==> config.mk <==
export PLATFORM = asap7
export DESIGN_NAME = pair_assembler
export DESIGN_NICKNAME = d
export VERILOG_FILES = /design/src/rtl/pair_assembler.sv
export SDC_FILE = /design/constraint.sdc
export NUM_CORES = 1
export LEC_CHECK = 0
export ABC_AREA = 1
export BUFFER_PORTS_ARGS = -buffer_cell BUFx2_ASAP7_75t_R
export CAP_MARGIN = 20
export CELL_PAD_IN_SITES_DETAIL_PLACEMENT = 1
export CELL_PAD_IN_SITES_GLOBAL_PLACEMENT = 1
export CORE_MARGIN = 2
export CORE_UTILIZATION = 50
export CORNER = TC
export CTS_CLUSTER_DIAMETER = 50
export DETAILED_ROUTE_END_ITERATION = 7
export GPL_TIMING_DRIVEN = 1
export PLACE_DENSITY = 0.84
export SLEW_MARGIN = 40
export SYNTH_ARGS = -nofsm -noshare
export SYNTH_HDL_FRONTEND = slang
export SYNTH_SLANG_ARGS = --single-unit
==> constraint.sdc <==
# times in ps, capacitances in fF
create_clock -name clk -period 540 [get_ports clk]
set_input_delay 108 -clock clk [delete_from_list [all_inputs] [get_ports clk]]
set_output_delay 108 -clock clk [all_outputs]
set_load 0.5 [all_outputs]
==> src/rtl/pair_assembler.sv <==
// Reassembles CHUNKS serial chunks, MSB-first, into one word plus the sum of its chunks.
// Define PAIR_ASSEMBLER_ERRCNT_EN to add a saturating err_count output that counts sync_err pulses.
module pair_assembler #(
    parameter  int CHUNK_W = 2,
    parameter  int CHUNKS  = 4,
    localparam int WORD_W  = CHUNK_W * CHUNKS,
    localparam int SUM_W   = CHUNK_W + $clog2(CHUNKS)
) (
    input  logic               clk,
    input  logic               rst,
    input  logic [CHUNK_W-1:0] chunk_in,
    input  logic               chunk_sof,
    input  logic               chunk_valid,
    output logic               chunk_ready,
    output logic [WORD_W-1:0]  word_out,
    output logic [SUM_W-1:0]   word_sum,
    output logic               word_valid,
    input  logic               word_ready,
    output logic               sync_err
`ifdef PAIR_ASSEMBLER_ERRCNT_EN
    ,
    output logic [7:0]         err_count
`endif
);

    localparam int CNT_W  = $clog2(CHUNKS);
    localparam int PART_W = WORD_W - CHUNK_W;
    localparam logic [CNT_W-1:0] LAST = CNT_W'(CHUNKS - 1);

    typedef enum logic [0:0] {
        IDLE    = 1'b0,
        COLLECT = 1'b1
    } state_t;

    state_t             state_q, state_d;
    logic [CNT_W-1:0]   count_q, count_d;
    logic [PART_W-1:0]  partial_q, partial_d;
    logic [WORD_W-1:0]  word_out_q, word_out_d;
    logic [SUM_W-1:0]   word_sum_q, word_sum_d;
    logic               word_valid_q, word_valid_d;
    logic               sync_err_q, sync_err_d;

    logic               chunk_accept;
    logic [WORD_W-1:0]  full_word;
    logic [SUM_W-1:0]   full_sum;

    // Only the closing chunk needs a free output slot, so earlier chunks never stall.
    assign chunk_ready  = !(count_q == LAST && word_valid_q && !word_ready);
    assign chunk_accept = chunk_valid && chunk_ready;
    assign full_word    = {partial_q, chunk_in};

    always_comb begin
        full_sum = '0;
        for (int i = 0; i < CHUNKS; i++) begin
            full_sum = full_sum + SUM_W'(full_word[i*CHUNK_W +: CHUNK_W]);
        end
    end

    always_comb begin
        state_d      = state_q;
        count_d      = count_q;
        partial_d    = partial_q;
        word_out_d   = word_out_q;
        word_sum_d   = word_sum_q;
        word_valid_d = word_valid_q;
        sync_err_d   = 1'b0;

        if (word_valid_q && word_ready) begin
            word_valid_d = 1'b0;
        end

        if (chunk_accept) begin
            case (state_q)
                IDLE: begin
                    partial_d = PART_W'(chunk_in);
                    count_d   = CNT_W'(1);
                    state_d   = COLLECT;
                end
                COLLECT: begin
                    if (chunk_sof) begin
                        // A new word started early: drop the partial one and restart at position 0.
                        partial_d  = PART_W'(chunk_in);
                        count_d    = CNT_W'(1);
                        sync_err_d = 1'b1;
                    end else if (count_q == LAST) begin
                        word_out_d   = full_word;
                        word_sum_d   = full_sum;
                        word_valid_d = 1'b1;
                        partial_d    = '0;
                        count_d      = '0;
                        state_d      = IDLE;
                    end else begin
                        partial_d = full_word[PART_W-1:0];
                        count_d   = count_q + CNT_W'(1);
                    end
                end
                default: begin
                    partial_d = '0;
                    count_d   = '0;
                    state_d   = IDLE;
                end
            endcase
        end
    end

    always_ff @(posedge clk or posedge rst) begin
        if (rst) begin
            state_q      <= IDLE;
            count_q      <= '0;
            partial_q    <= '0;
            word_out_q   <= '0;
            word_sum_q   <= '0;
            word_valid_q <= 1'b0;
            sync_err_q   <= 1'b0;
        end else begin
            state_q      <= state_d;
            count_q      <= count_d;
            partial_q    <= partial_d;
            word_out_q   <= word_out_d;
            word_sum_q   <= word_sum_d;
            word_valid_q <= word_valid_d;
            sync_err_q   <= sync_err_d;
        end
    end

    assign word_out   = word_out_q;
    assign word_sum   = word_sum_q;
    assign word_valid = word_valid_q;
    assign sync_err   = sync_err_q;

`ifdef PAIR_ASSEMBLER_ERRCNT_EN
    logic [7:0] err_count_q, err_count_d;

    always_comb begin
        err_count_d = err_count_q;
        if (sync_err_d && err_count_q != 8'hFF) begin
            err_count_d = err_count_q + 8'd1;
        end
    end

    always_ff @(posedge clk or posedge rst) begin
        if (rst) begin
            err_count_q <= 8'd0;
        end else begin
            err_count_q <= err_count_d;
        end
    end

    assign err_count = err_count_q;
`endif

endmodule

==> flow_results.xml, run 1 <==
<?xml version="1.0" encoding="UTF-8"?>
<metrics>
  <group name="die">
    <metric name="num_io_pins" unit="">22</metric>
    <metric name="floorplan.die_area" unit="um^2">108</metric>
    <metric name="placeable_area" unit="um^2">39.2</metric>
    <metric name="start_util" unit="">0.521</metric>
    <metric name="std_cell_rows" unit="">23</metric>
    <metric name="die-width" unit="um">10.4</metric>
    <metric name="dieHeight" unit="um">10.4</metric>
  </group>
  <group name="sta">
    <metric name="remaining_max_slew_budget_at_the_tightest_pin" unit="">0.610</metric>
    <metric name="final-setup-viol-count" unit="">0</metric>
    <metric name="fin_ws" unit="ps">161</metric>
    <metric name="worst-slew-pin-transition" unit="ps">125</metric>
    <metric name="number_of_max_slew_violations_in_the_final_report" unit="">0</metric>
    <metric name="max_freq" unit="GHz">2.64</metric>
    <metric name="period_minus_slack" unit="ps">379</metric>
    <metric name="timing.final.crit_share" unit="">0.701</metric>
    <metric name="hold_viol" unit="">0</metric>
    <metric name="fin_setup_tns" unit="ps">0</metric>
    <metric name="clock-skew-final" unit="ps">3.85</metric>
    <metric name="rsz0062_at_grt" unit="">false</metric>
  </group>
  <group name="grt">
    <metric name="globalRoutem3Util" unit="">0.0961</metric>
    <metric name="global_route.usage.total" unit="">0.0429</metric>
    <metric name="grt_first_pass_wirelength" unit="um">620</metric>
    <metric name="m2_usage" unit="">0.0879</metric>
    <metric name="top_usage_layer" unit="">M3</metric>
    <metric name="number_of_global_route_vias_before_repair" unit="">1284</metric>
    <metric name="grt_start_max_net_pins" unit="">31</metric>
    <metric name="grt_overflow_total" unit="">0</metric>
    <metric name="groute.layer.m4.usage" unit="">0.0111</metric>
  </group>
  <group name="critical_path">
    <metric name="worst-setup-path-type" unit="">in -&gt; reg</metric>
    <metric name="critical_path.top_delay_family" unit="">adder cells</metric>
    <metric name="crit_path_top_delay_cell" unit="">FAx1_ASAP7_75t_R</metric>
    <metric name="critPathLaunchType" unit="">input port</metric>
    <metric name="timing.reg2reg.worst_path_depth" unit="">8</metric>
    <metric name="crit_chain" unit="">BUFx2, INVx1, FAx1, INVx1, FAx1, AND2x2, FAx1, INVx1, NAND3x1, NAND2x2</metric>
    <metric name="wp_data_arrival" unit="ps">409</metric>
    <metric name="critical_path.max_fanout" unit="">2</metric>
    <metric name="worstReg2RegEnd" unit="">word_sum[2]</metric>
    <metric name="worst_r2r_startpoint" unit="">partial_q[1]</metric>
    <metric name="worst-r2r-setup-slack" unit="ps">165</metric>
    <metric name="cpPeakStageDelay" unit="ps">59</metric>
    <metric name="critical_path_buf_inv_count" unit="">4</metric>
    <metric name="worst-endpoint-required" unit="ps">571</metric>
    <metric name="cp-end-kind" unit="">register</metric>
  </group>
  <group name="placement">
    <metric name="place.detailed.hpwl" unit="um">280</metric>
    <metric name="gp_congestion" unit="">0.484</metric>
    <metric name="place_area" unit="um^2">23.9</metric>
    <metric name="place_ws" unit="ps">104</metric>
    <metric name="port_buffers" unit="">21</metric>
    <metric name="placed_cells_incl_taps" unit="">223</metric>
  </group>
  <group name="clocking">
    <metric name="cts.path.max_buffers" unit="">2</metric>
    <metric name="post-cts-setup-buffer-count" unit="">0</metric>
    <metric name="clock_latency_on_the_worst_skew_pair" unit="ps">48</metric>
    <metric name="clock_net_sink_count" unit="">23</metric>
    <metric name="cts_hold_buffers" unit="">0</metric>
    <metric name="cts-buffers-inserted" unit="">3</metric>
    <metric name="clock_tree.htree_level_count" unit="">1</metric>
    <metric name="cts_repair_resize_count" unit="">0</metric>
    <metric name="cts_tree" unit="">done</metric>
    <metric name="clk_pin_slew" unit="ps">39</metric>
    <metric name="clock_tree.root_cell" unit="">BUFx2_ASAP7_75t_R</metric>
  </group>
  <group name="cells_and_area">
    <metric name="area.growth.synth_to_final" unit="%">18.5</metric>
    <metric name="num_antenna_cells" unit="">0</metric>
    <metric name="layout.cells.most_common_list" unit="">INVx1_ASAP7_75t_R (31), BUFx2_ASAP7_75t_R (25), DFFASRHQNx1_ASAP7_75t_R (23), TIEHIx1_ASAP7_75t_R (23), NAND2x2_ASAP7_75t_R (19)</metric>
    <metric name="finalNetCount" unit="">193</metric>
    <metric name="drive_gt1_frac" unit="">0.298</metric>
    <metric name="cell_count_final_fillers_out" unit="">227</metric>
    <metric name="post-route-cell-area" unit="um^2">24.2</metric>
    <metric name="mostFrequentLayoutCell" unit="">INVx1_ASAP7_75t_R</metric>
    <metric name="fillerInstances" unit="">297</metric>
  </group>
  <group name="synth">
    <metric name="ys.warnings.count" unit="">1</metric>
    <metric name="ys_ff_latch" unit="">23</metric>
    <metric name="postSynth.asyncResetShare" unit="">1.00</metric>
    <metric name="synth_seq_area_share" unit="">0.427</metric>
    <metric name="average_size_of_a_mapped_cell" unit="um^2">0.150</metric>
    <metric name="post_synth_instance_area" unit="um^2">20.4</metric>
    <metric name="yosysUniqueCellTypes" unit="">22</metric>
    <metric name="synth_flop_cell" unit="">DFFASRHQNx1_ASAP7_75t_R</metric>
    <metric name="syn_inst" unit="">136</metric>
  </group>
  <group name="pwr">
    <metric name="p_sw_frac" unit="">0.394</metric>
    <metric name="ir_worst_vdd" unit="uV">1980</metric>
    <metric name="total_power" unit="mW">0.183</metric>
    <metric name="share_of_power_burned_in_combinational_logic" unit="">0.485</metric>
    <metric name="cellLeakagePower" unit="nW">13.9</metric>
    <metric name="net-switching-power" unit="mW">0.0722</metric>
    <metric name="p_per_area" unit="mW/mm^2">7560</metric>
    <metric name="power_frac_clock" unit="">0.125</metric>
    <metric name="power_frac_seq" unit="">0.390</metric>
    <metric name="cell_internal_pwr" unit="mW">0.111</metric>
  </group>
  <group name="route">
    <metric name="remaining_drc_errors" unit="">0</metric>
    <metric name="routed_wirelength" unit="um">342</metric>
    <metric name="detail_route.wl_per_cell" unit="um">1.51</metric>
    <metric name="num_vias" unit="">1176</metric>
    <metric name="drt-initial-drc-count" unit="">11</metric>
    <metric name="route.antenna.remaining_nets" unit="">0</metric>
    <metric name="route.detailed.vias_per_inst" unit="">5.18</metric>
    <metric name="drt_pass1_iterations" unit="">2</metric>
  </group>
  <group name="status">
    <metric name="run_status" unit="">completed</metric>
  </group>
  <group name="flow_run">
    <metric name="maxCapViolations" unit="">0</metric>
  </group>
  <group name="hold_path">
    <metric name="min-delay-path-class" unit="">in -&gt; async</metric>
  </group>
</metrics>
## sequential cells by signal, summed over array words and instances, names as in the netlist
| register | cells |
|---|---|
| word_valid | 1 |
| word_out | 8 |
| sync_err | 1 |
| partial_q | 6 |
| word_sum | 4 |
| state_q | 1 |
| count_q | 2 |
## cells in the mapped netlist, types with 2 or more instances
master / instances / area share
INVx1_ASAP7_75t_R: 31 / 0.066
DFFASRHQNx1_ASAP7_75t_R: 23 / 0.43
NAND2x2_ASAP7_75t_R: 19 / 0.14
NOR2x1_ASAP7_75t_R: 12 / 0.051
NAND3x1_ASAP7_75t_R: 11 / 0.086
NAND2x1_ASAP7_75t_R: 9 / 0.039
AOI21x1_ASAP7_75t_R: 8 / 0.046
FAx1_ASAP7_75t_R: 4 / 0.040
AO21x1_ASAP7_75t_R: 3 / 0.013
BUFx3_ASAP7_75t_R: 2 / 0.0086
OA21x2_ASAP7_75t_R: 2 / 0.010
OAI21x1_ASAP7_75t_R: 2 / 0.011
## per-layer routing
metal  wire length, um  up-vias
M1                   -      457
M2                 123      661
M3                 193       41
M4                  14       17
M5                  12        0
M6                   0        0
M7                   0        -
## through the flow
stage          hold WS [ps]  utilization
3_3_place_gp           68.0        0.603
2_1_floorplan          66.2            -
5_1_grt                66.2        0.617
6_report               66.0        0.617
3_5_place_dp           70.1        0.609
4_1_cts                66.2        0.617
## cell families after synthesis
group	after synthesis	synth area share
and+or+nand+nor	55	0.335
other	1	0.00214
AOI/OAI and AO/OA	15	0.0799
DFF	23	0.427
adders and majority gates	4	0.0400
buffers and inverters	36	0.101
xor gates and xnor gates	2	0.0157
## worst register-to-register path, delay by kind of cell, from the launching register on
| kind | cells | stage delay, ps |
|---|---|---|
| flip-flops | 1 | 84 |
| AND/OR/NAND/NOR | 3 | 70 |
| buffers and inverters | 2 | 36 |
| adder cells (fa/ha/maj) | 3 | 171 |
## final cells by class
class                           count  area (um^2)  share of cell area
Clock buffer                        4        0.292              0.0120
Inverter                           31         1.36              0.0560
Multi-Input combinational cell     76         9.61               0.397
Sequential cell                    23         8.72               0.360
Tap cell                           46         1.34              0.0554
Tie cell                           23         1.01              0.0416
Timing Repair Buffer               24         1.88              0.0777
## power groups by stage
stage / combinational, mW / clock (mW) / sequential, mW
after CTS: 0.0909 / 0.0232 / 0.0715
after detailed placement: 0.0906 / 0 / 0.0732
after global routing: 0.0956 / 0.0243 / 0.0723
after global placement: 0.0880 / 0 / 0.0729
final: 0.0888 / 0.0230 / 0.0713
after floorplan: 0.0704 / 0 / 0.0723
## worst max path at each step
stage                             end  slack, ps   startpoint  depth (start not counted)
final                     word_sum[2]        161  chunk_in[1]                         10
after global routing      word_sum[2]        150  chunk_in[1]                         10
after CTS                 word_sum[2]        160  chunk_in[1]                         10
after detailed placement  word_sum[2]        104  chunk_in[1]                         10
after global placement    word_sum[2]        121  chunk_in[1]                         10
after floorplan           word_sum[2]        155  chunk_in[1]                          9
No activity file was read; power rests on OpenSTA's default activity.
==> run 2, diff against run 1 <==
--- a/config.mk
+++ b/config.mk
@@ -11,12 +11,12 @@
 export CELL_PAD_IN_SITES_DETAIL_PLACEMENT = 1
 export CELL_PAD_IN_SITES_GLOBAL_PLACEMENT = 1
 export CORE_MARGIN = 2
-export CORE_UTILIZATION = 50
+export CORE_UTILIZATION = 42
 export CORNER = TC
 export CTS_CLUSTER_DIAMETER = 50
 export DETAILED_ROUTE_END_ITERATION = 7
 export GPL_TIMING_DRIVEN = 1
-export PLACE_DENSITY = 0.84
+export PLACE_DENSITY = 0.75
 export SLEW_MARGIN = 40
 export SYNTH_ARGS = -nofsm -noshare
 export SYNTH_HDL_FRONTEND = slang
==> constraint.sdc (replaced) <==
# times in ps, capacitances in fF
create_clock -name clk -period 330 [get_ports clk]
set_input_delay 66 -clock clk [delete_from_list [all_inputs] [get_ports clk]]
set_output_delay 66 -clock clk [all_outputs]
set_load 0.5 [all_outputs]
==> run 2 against run 1 <==
The flow now finishes with violations (negative setup slack). Worst setup slack worse by 180 ps. Die area rose by 12%. Register-to-register slack lost 190 ps. Clock power grew 110%. Final cell count increased by 5.3%. Flip-flop and latch count stayed put. Cell area increased by 4.0%. Global-route usage down 0.44 points. Hold slack worse by 42 ps. Critical path depth is 2 lower.
==> flow_results.xml, run 2 (same netlist as run 1, synthesis figures left out) <==
<?xml version="1.0" encoding="UTF-8"?>
<metrics>
  <group name="pwr">
    <metric name="cell_internal_pwr" unit="mW">0.197</metric>
    <metric name="p_sw_frac" unit="">0.379</metric>
    <metric name="net-switching-power" unit="mW">0.121</metric>
    <metric name="cellLeakagePower" unit="nW">15.1</metric>
    <metric name="power_frac_clock" unit="">0.151</metric>
    <metric name="ir_worst_vdd" unit="uV">2280</metric>
    <metric name="power_frac_seq" unit="">0.367</metric>
    <metric name="share_of_power_burned_in_combinational_logic" unit="">0.482</metric>
    <metric name="p_per_area" unit="mW/mm^2">12600</metric>
  </group>
  <group name="clocking">
    <metric name="cts-buffers-inserted" unit="">3</metric>
    <metric name="clock_net_sink_count" unit="">23</metric>
    <metric name="cts.path.max_buffers" unit="">2</metric>
    <metric name="clock_tree.htree_level_count" unit="">1</metric>
    <metric name="cts_tree" unit="">done</metric>
    <metric name="clk_pin_slew" unit="ps">41</metric>
    <metric name="clock_latency_on_the_worst_skew_pair" unit="ps">50</metric>
    <metric name="cts_repair_resize_count" unit="">0</metric>
    <metric name="clock_tree.root_cell" unit="">BUFx2_ASAP7_75t_R</metric>
  </group>
  <group name="route">
    <metric name="remaining_drc_errors" unit="">0</metric>
    <metric name="detail_route.wl_per_cell" unit="um">1.51</metric>
    <metric name="m3_length" unit="um">194</metric>
    <metric name="wl_m2" unit="um">130</metric>
    <metric name="routed_wirelength" unit="um">362</metric>
    <metric name="route.antenna.remaining_nets" unit="">0</metric>
    <metric name="num_vias" unit="">1233</metric>
    <metric name="drt-initial-drc-count" unit="">22</metric>
    <metric name="route.detailed.vias_per_inst" unit="">5.16</metric>
    <metric name="m4_wirelength" unit="um">15</metric>
    <metric name="drt_pass1_iterations" unit="">2</metric>
  </group>
  <group name="hold_path">
    <metric name="min-delay-path-class" unit="">in -&gt; async</metric>
  </group>
  <group name="critical_path">
    <metric name="worstReg2RegEnd" unit="">word_sum[2]</metric>
    <metric name="critical_path.max_fanout" unit="">2</metric>
    <metric name="worst_r2r_startpoint" unit="">partial_q[1]</metric>
    <metric name="timing.reg2reg.worst_path_depth" unit="">8</metric>
    <metric name="cp-end-kind" unit="">register</metric>
    <metric name="worst-r2r-setup-slack" unit="ps">-22</metric>
    <metric name="critPathLaunchType" unit="">register</metric>
    <metric name="worst-endpoint-required" unit="ps">363</metric>
    <metric name="worst-setup-path-type" unit="">reg -&gt; reg</metric>
    <metric name="wp_data_arrival" unit="ps">385</metric>
  </group>
  <group name="placement">
    <metric name="place_area" unit="um^2">24.7</metric>
    <metric name="gp_congestion" unit="">0.502</metric>
    <metric name="port_buffers" unit="">21</metric>
    <metric name="place_ws" unit="ps">-44.0</metric>
    <metric name="place.detailed.hpwl" unit="um">293</metric>
  </group>
  <group name="sta">
    <metric name="period_minus_slack" unit="ps">352</metric>
    <metric name="remaining_max_slew_budget_at_the_tightest_pin" unit="">0.592</metric>
    <metric name="worst-slew-pin-transition" unit="ps">131</metric>
    <metric name="max_freq" unit="GHz">2.84</metric>
    <metric name="clock-skew-final" unit="ps">4.86</metric>
    <metric name="timing.final.crit_share" unit="">1.07</metric>
    <metric name="hold_viol" unit="">0</metric>
    <metric name="final-setup-viol-count" unit="">1</metric>
    <metric name="rsz0062_at_grt" unit="">true</metric>
    <metric name="fin_setup_tns" unit="ps">-22.3</metric>
    <metric name="fin_ws" unit="ps">-22.3</metric>
    <metric name="number_of_max_slew_violations_in_the_final_report" unit="">0</metric>
  </group>
  <group name="cells_and_area">
    <metric name="finalNetCount" unit="">201</metric>
    <metric name="area.growth.synth_to_final" unit="%">23.2</metric>
    <metric name="layout.cells.most_common_list" unit="">INVx1_ASAP7_75t_R (30), BUFx2_ASAP7_75t_R (24), DFFASRHQNx1_ASAP7_75t_R (23), TIEHIx1_ASAP7_75t_R (23), NAND2x2_ASAP7_75t_R (19)</metric>
    <metric name="mostFrequentLayoutCell" unit="">INVx1_ASAP7_75t_R</metric>
    <metric name="largest_register_ff_count" unit="">8</metric>
    <metric name="drive_gt1_frac" unit="">0.333</metric>
    <metric name="num_antenna_cells" unit="">0</metric>
    <metric name="post-route-cell-area" unit="um^2">25.2</metric>
  </group>
  <group name="grt">
    <metric name="number_of_global_route_vias_before_repair" unit="">1285</metric>
    <metric name="grt_start_max_net_pins" unit="">31</metric>
    <metric name="grt_first_pass_wirelength" unit="um">604</metric>
    <metric name="grt_overflow_total" unit="">0</metric>
    <metric name="global_route.usage.total" unit="">0.0386</metric>
  </group>
  <group name="die">
    <metric name="die-width" unit="um">11.0</metric>
    <metric name="placeable_area" unit="um^2">46.7</metric>
    <metric name="start_util" unit="">0.438</metric>
    <metric name="std_cell_rows" unit="">25</metric>
    <metric name="num_io_pins" unit="">22</metric>
    <metric name="floorplan.die_area" unit="um^2">120</metric>
    <metric name="dieHeight" unit="um">11.0</metric>
  </group>
  <group name="status">
    <metric name="run_status" unit="">complete, but fails checks</metric>
    <metric name="failed_checks" unit="">negative setup slack</metric>
  </group>
  <group name="flow_run">
    <metric name="maxCapViolations" unit="">0</metric>
  </group>
</metrics>
[run 2: worst max-delay path by stage]
stage / start / end / slack, ps / cells after the start
CTS: partial_q[1] / word_sum[2] / -25 / 8
finish: partial_q[1] / word_sum[2] / -22 / 8
global placement: chunk_in[1] / word_sum[2] / -31 / 10
detailed placement: chunk_in[1] / word_sum[2] / -44 / 10
floorplan: partial_q[1] / word_sum[2] / -9 / 8
global route: partial_q[1] / word_sum[2] / -37 / 8
[run 2: what timing repair did]
item,in CTS,in global routing
cloned,0,0
setup buffers,1,0
hold buffers,0,0
pin swaps,2,0
endpoints found under the setup margin,2,2
[run 2: stage by stage]
step | power (mW) | util | cells | hold WS (ps)
global placement | 0.270 | 0.523 | 232 | 67.4
detailed placement | 0.275 | 0.528 | 234 | 68.6
global route | 0.332 | 0.539 | 239 | 23.3
floorplan | 0.234 | - | 158 | 66.2
finish | 0.318 | 0.539 | 239 | 23.5
CTS | 0.323 | 0.539 | 239 | 22.7
[run 2: power groups by stage]
stage	logic [mW]	clock network (mW)	registers, mW
2_1_floorplan	0.116	0	0.118
3_3_place_gp	0.151	0	0.119
3_5_place_dp	0.156	0	0.119
4_1_cts	0.157	0.0487	0.117
5_1_grt	0.163	0.0508	0.118
6_report	0.153	0.0481	0.117
[run 2: layout make-up]
| cell class | instances | area [um^2] |
|---|---|---|
| fillers | 340 | 21.5 |
| multi-input cells | 76 | 9.61 |
| flip-flops and latches | 23 | 8.72 |
| repair buffers | 32 | 2.58 |
| well taps | 50 | 1.46 |
| inverters | 31 | 1.37 |
| tie cells | 23 | 1.01 |
| clock buffers | 4 | 0.423 |
[run 2: layer usage]
metal / track usage / share of wire / vias to the layer above
M3: 0.0849 / 0.54 / 41
M2: 0.0732 / 0.36 / 702
M1: - / - / 472
M7: 0 / 0 / -
M5: 0.0185 / 0.058 / 0
M4: 0.00886 / 0.041 / 18
M6: 0 / 0 / 0
[run 2: critical path: stages (launching register included)]
cell and delay, ps:
DFFASRHQNx1_ASAP7_75t_R 76, FAx1_ASAP7_75t_R 62, INVx1_ASAP7_75t_R 18, FAx1_ASAP7_75t_R 53, AND2x2_ASAP7_75t_R 33, FAx1_ASAP7_75t_R 44, INVx1_ASAP7_75t_R 19, NAND3x1_ASAP7_75t_R 16
NAND2x2_ASAP7_75t_R 14
==> run 3, diff against run 2 <==
--- a/config.mk
+++ b/config.mk
@@ -11,12 +11,12 @@
 export CELL_PAD_IN_SITES_DETAIL_PLACEMENT = 1
 export CELL_PAD_IN_SITES_GLOBAL_PLACEMENT = 1
 export CORE_MARGIN = 2
-export CORE_UTILIZATION = 42
+export CORE_UTILIZATION = 50
 export CORNER = TC
 export CTS_CLUSTER_DIAMETER = 50
 export DETAILED_ROUTE_END_ITERATION = 7
 export GPL_TIMING_DRIVEN = 1
-export PLACE_DENSITY = 0.75
+export PLACE_DENSITY = 0.84
 export SLEW_MARGIN = 40
 export SYNTH_ARGS = -nofsm -noshare
 export SYNTH_HDL_FRONTEND = slang
==> constraint.sdc (replaced) <==
# times in ps, capacitances in fF
create_clock -name clk -period 440 [get_ports clk]
set_input_delay 88 -clock clk [delete_from_list [all_inputs] [get_ports clk]]
set_output_delay 88 -clock clk [all_outputs]
set_load 0.5 [all_outputs]
==> run 3 against run 2 <==
Die area down 10%. Clock skew is 0.14 ps higher. Count of clock-buffer cells in the layout did not move. The flow now finishes without violations.
==> flow_results.xml, run 3 (same netlist as run 1, synthesis figures left out) <==
<?xml version="1.0" encoding="UTF-8"?>
<metrics>
  <group name="sta">
    <metric name="remaining_max_slew_budget_at_the_tightest_pin" unit="">0.614</metric>
    <metric name="hold_viol" unit="">0</metric>
    <metric name="fin_setup_tns" unit="ps">0</metric>
    <metric name="max_freq" unit="GHz">2.63</metric>
    <metric name="fin_ws" unit="ps">59.1</metric>
    <metric name="rsz0062_at_grt" unit="">false</metric>
    <metric name="fin_hold_ws" unit="ps">44.9</metric>
    <metric name="number_of_max_slew_violations_in_the_final_report" unit="">0</metric>
    <metric name="clock-skew-final" unit="ps">5.00</metric>
    <metric name="final-setup-viol-count" unit="">0</metric>
    <metric name="period_minus_slack" unit="ps">381</metric>
    <metric name="worst-slew-pin-transition" unit="ps">124</metric>
    <metric name="timing.final.crit_share" unit="">0.866</metric>
  </group>
  <group name="clocking">
    <metric name="clock_tree.root_cell" unit="">BUFx2_ASAP7_75t_R</metric>
    <metric name="clock_latency_on_the_worst_skew_pair" unit="ps">49</metric>
    <metric name="clk_pin_slew" unit="ps">40</metric>
    <metric name="cts-buffers-inserted" unit="">3</metric>
    <metric name="cts.path.max_buffers" unit="">2</metric>
    <metric name="clock_net_sink_count" unit="">23</metric>
    <metric name="cts_tree" unit="">done</metric>
    <metric name="post-cts-setup-buffer-count" unit="">0</metric>
    <metric name="cts_repair_resize_count" unit="">0</metric>
    <metric name="clock_tree.htree_level_count" unit="">1</metric>
    <metric name="cts_hold_buffers" unit="">0</metric>
  </group>
  <group name="die">
    <metric name="die-width" unit="um">10.4</metric>
    <metric name="dieHeight" unit="um">10.4</metric>
    <metric name="floorplan.die_area" unit="um^2">108</metric>
    <metric name="num_io_pins" unit="">22</metric>
    <metric name="placeable_area" unit="um^2">39.2</metric>
    <metric name="std_cell_rows" unit="">23</metric>
    <metric name="start_util" unit="">0.521</metric>
  </group>
  <group name="cells_and_area">
    <metric name="fillerInstances" unit="">301</metric>
    <metric name="area.growth.synth_to_final" unit="%">18.5</metric>
    <metric name="largest_register_ff_count" unit="">8</metric>
    <metric name="drive_gt1_frac" unit="">0.298</metric>
    <metric name="num_antenna_cells" unit="">0</metric>
    <metric name="finalNetCount" unit="">193</metric>
    <metric name="layout.cells.most_common_list" unit="">INVx1_ASAP7_75t_R (31), BUFx2_ASAP7_75t_R (25), DFFASRHQNx1_ASAP7_75t_R (23), TIEHIx1_ASAP7_75t_R (23), NAND2x2_ASAP7_75t_R (19)</metric>
    <metric name="mostFrequentLayoutCell" unit="">INVx1_ASAP7_75t_R</metric>
  </group>
  <group name="critical_path">
    <metric name="worst-setup-path-type" unit="">reg -&gt; reg</metric>
    <metric name="critPathLaunchType" unit="">register</metric>
    <metric name="critical_path.max_fanout" unit="">3</metric>
    <metric name="wp_data_arrival" unit="ps">416</metric>
    <metric name="worst-endpoint-required" unit="ps">475</metric>
    <metric name="cp-end-kind" unit="">register</metric>
  </group>
  <group name="grt">
    <metric name="number_of_global_route_vias_before_repair" unit="">1265</metric>
    <metric name="grt_overflow_total" unit="">0</metric>
    <metric name="grt_first_pass_wirelength" unit="um">623</metric>
    <metric name="global_route.usage.total" unit="">0.0437</metric>
    <metric name="grt_start_max_net_pins" unit="">31</metric>
  </group>
  <group name="route">
    <metric name="remaining_drc_errors" unit="">0</metric>
    <metric name="drt_pass1_iterations" unit="">2</metric>
    <metric name="routed_wirelength" unit="um">353</metric>
    <metric name="detail_route.wl_per_cell" unit="um">1.56</metric>
    <metric name="route.antenna.remaining_nets" unit="">0</metric>
    <metric name="route.detailed.vias_per_inst" unit="">5.21</metric>
    <metric name="m3_length" unit="um">194</metric>
    <metric name="wl_m2" unit="um">126</metric>
    <metric name="m4_wirelength" unit="um">16</metric>
    <metric name="drt-initial-drc-count" unit="">28</metric>
    <metric name="num_vias" unit="">1182</metric>
  </group>
  <group name="pwr">
    <metric name="net-switching-power" unit="mW">0.0892</metric>
    <metric name="share_of_power_burned_in_combinational_logic" unit="">0.485</metric>
    <metric name="cell_internal_pwr" unit="mW">0.136</metric>
    <metric name="p_per_area" unit="mW/mm^2">9310</metric>
    <metric name="power_frac_seq" unit="">0.389</metric>
    <metric name="power_frac_clock" unit="">0.126</metric>
    <metric name="cellLeakagePower" unit="nW">13.9</metric>
    <metric name="ir_worst_vdd" unit="uV">2510</metric>
    <metric name="p_sw_frac" unit="">0.396</metric>
  </group>
  <group name="placement">
    <metric name="place_ws" unit="ps">23.6</metric>
    <metric name="place.detailed.hpwl" unit="um">283</metric>
    <metric name="gp_congestion" unit="">0.483</metric>
    <metric name="port_buffers" unit="">21</metric>
  </group>
  <group name="flow_run">
    <metric name="maxCapViolations" unit="">0</metric>
  </group>
  <group name="status">
    <metric name="run_status" unit="">completed</metric>
  </group>
  <group name="hold_path">
    <metric name="min-delay-path-class" unit="">in -&gt; async</metric>
  </group>
</metrics>
## run 3: cell count changes in the layout (fill, tap and decap cells not counted), sizes merged
| cell | previous run | this run |
|---|---|---|
| BUF | 36 | 28 |
## run 3: power groups by stage
stage               sequential, mW  clock, mW  combinational (mW)
finish                      0.0876     0.0284               0.109
global route                0.0887     0.0301               0.117
detailed placement          0.0899          0               0.111
global placement            0.0894          0               0.108
CTS                         0.0878     0.0286               0.112
floorplan                   0.0888          0              0.0863
## run 3: path summary, 6_finish.rpt
kind	from	to	slack, ps	cells past startpoint
worst max-delay path	partial_q[1]	word_sum[2]	59	8
worst min-delay path	rst	sync_err	45	2
worst max register to register	partial_q[1]	word_sum[2]	59	8
worst min register to register	word_sum[1]	word_sum[1]	67	3
max in group asynchronous	rst	partial_q[4]	331	3
min in group clk	chunk_sof	sync_err	49	2
## run 3: area by class of cell
type | count | area [um^2] | area share
clock buffer | 4 | 0.292 | 0.0120
inverter | 31 | 1.36 | 0.0560
multi-input combinational | 76 | 9.61 | 0.397
sequential | 23 | 8.72 | 0.360
tap | 46 | 1.34 | 0.0554
tie | 23 | 1.01 | 0.0416
timing repair buffer | 24 | 1.88 | 0.0777
## run 3: metrics by stage
step           instance area (um^2)  total power [mW]   util  std cells
2_1_floorplan                  21.4             0.175      -        158
3_3_place_gp                   23.6             0.197  0.603        221
3_5_place_dp                   23.9             0.201  0.609        223
4_1_cts                        24.2             0.228  0.617        227
5_1_grt                        24.2             0.236  0.617        227
6_report                       24.2             0.225  0.617        227
## run 3: critical path, cell delays in order (launching register included)
cell and delay, ps:
DFFASRHQNx1_ASAP7_75t_R 83, FAx1_ASAP7_75t_R 66, INVx1_ASAP7_75t_R 18, FAx1_ASAP7_75t_R 63, AND2x2_ASAP7_75t_R 38, FAx1_ASAP7_75t_R 45
INVx1_ASAP7_75t_R 20, NAND3x1_ASAP7_75t_R 16, NAND2x2_ASAP7_75t_R 18
## run 3: per-layer routing
metal | share of wire | GRT usage
M2 | 0.36 | 0.0849
M3 | 0.55 | 0.0989
M4 | 0.045 | 0.0111
M5 | 0.042 | 0.0144
M6 | 0 | 0
M7 | 0 | 0
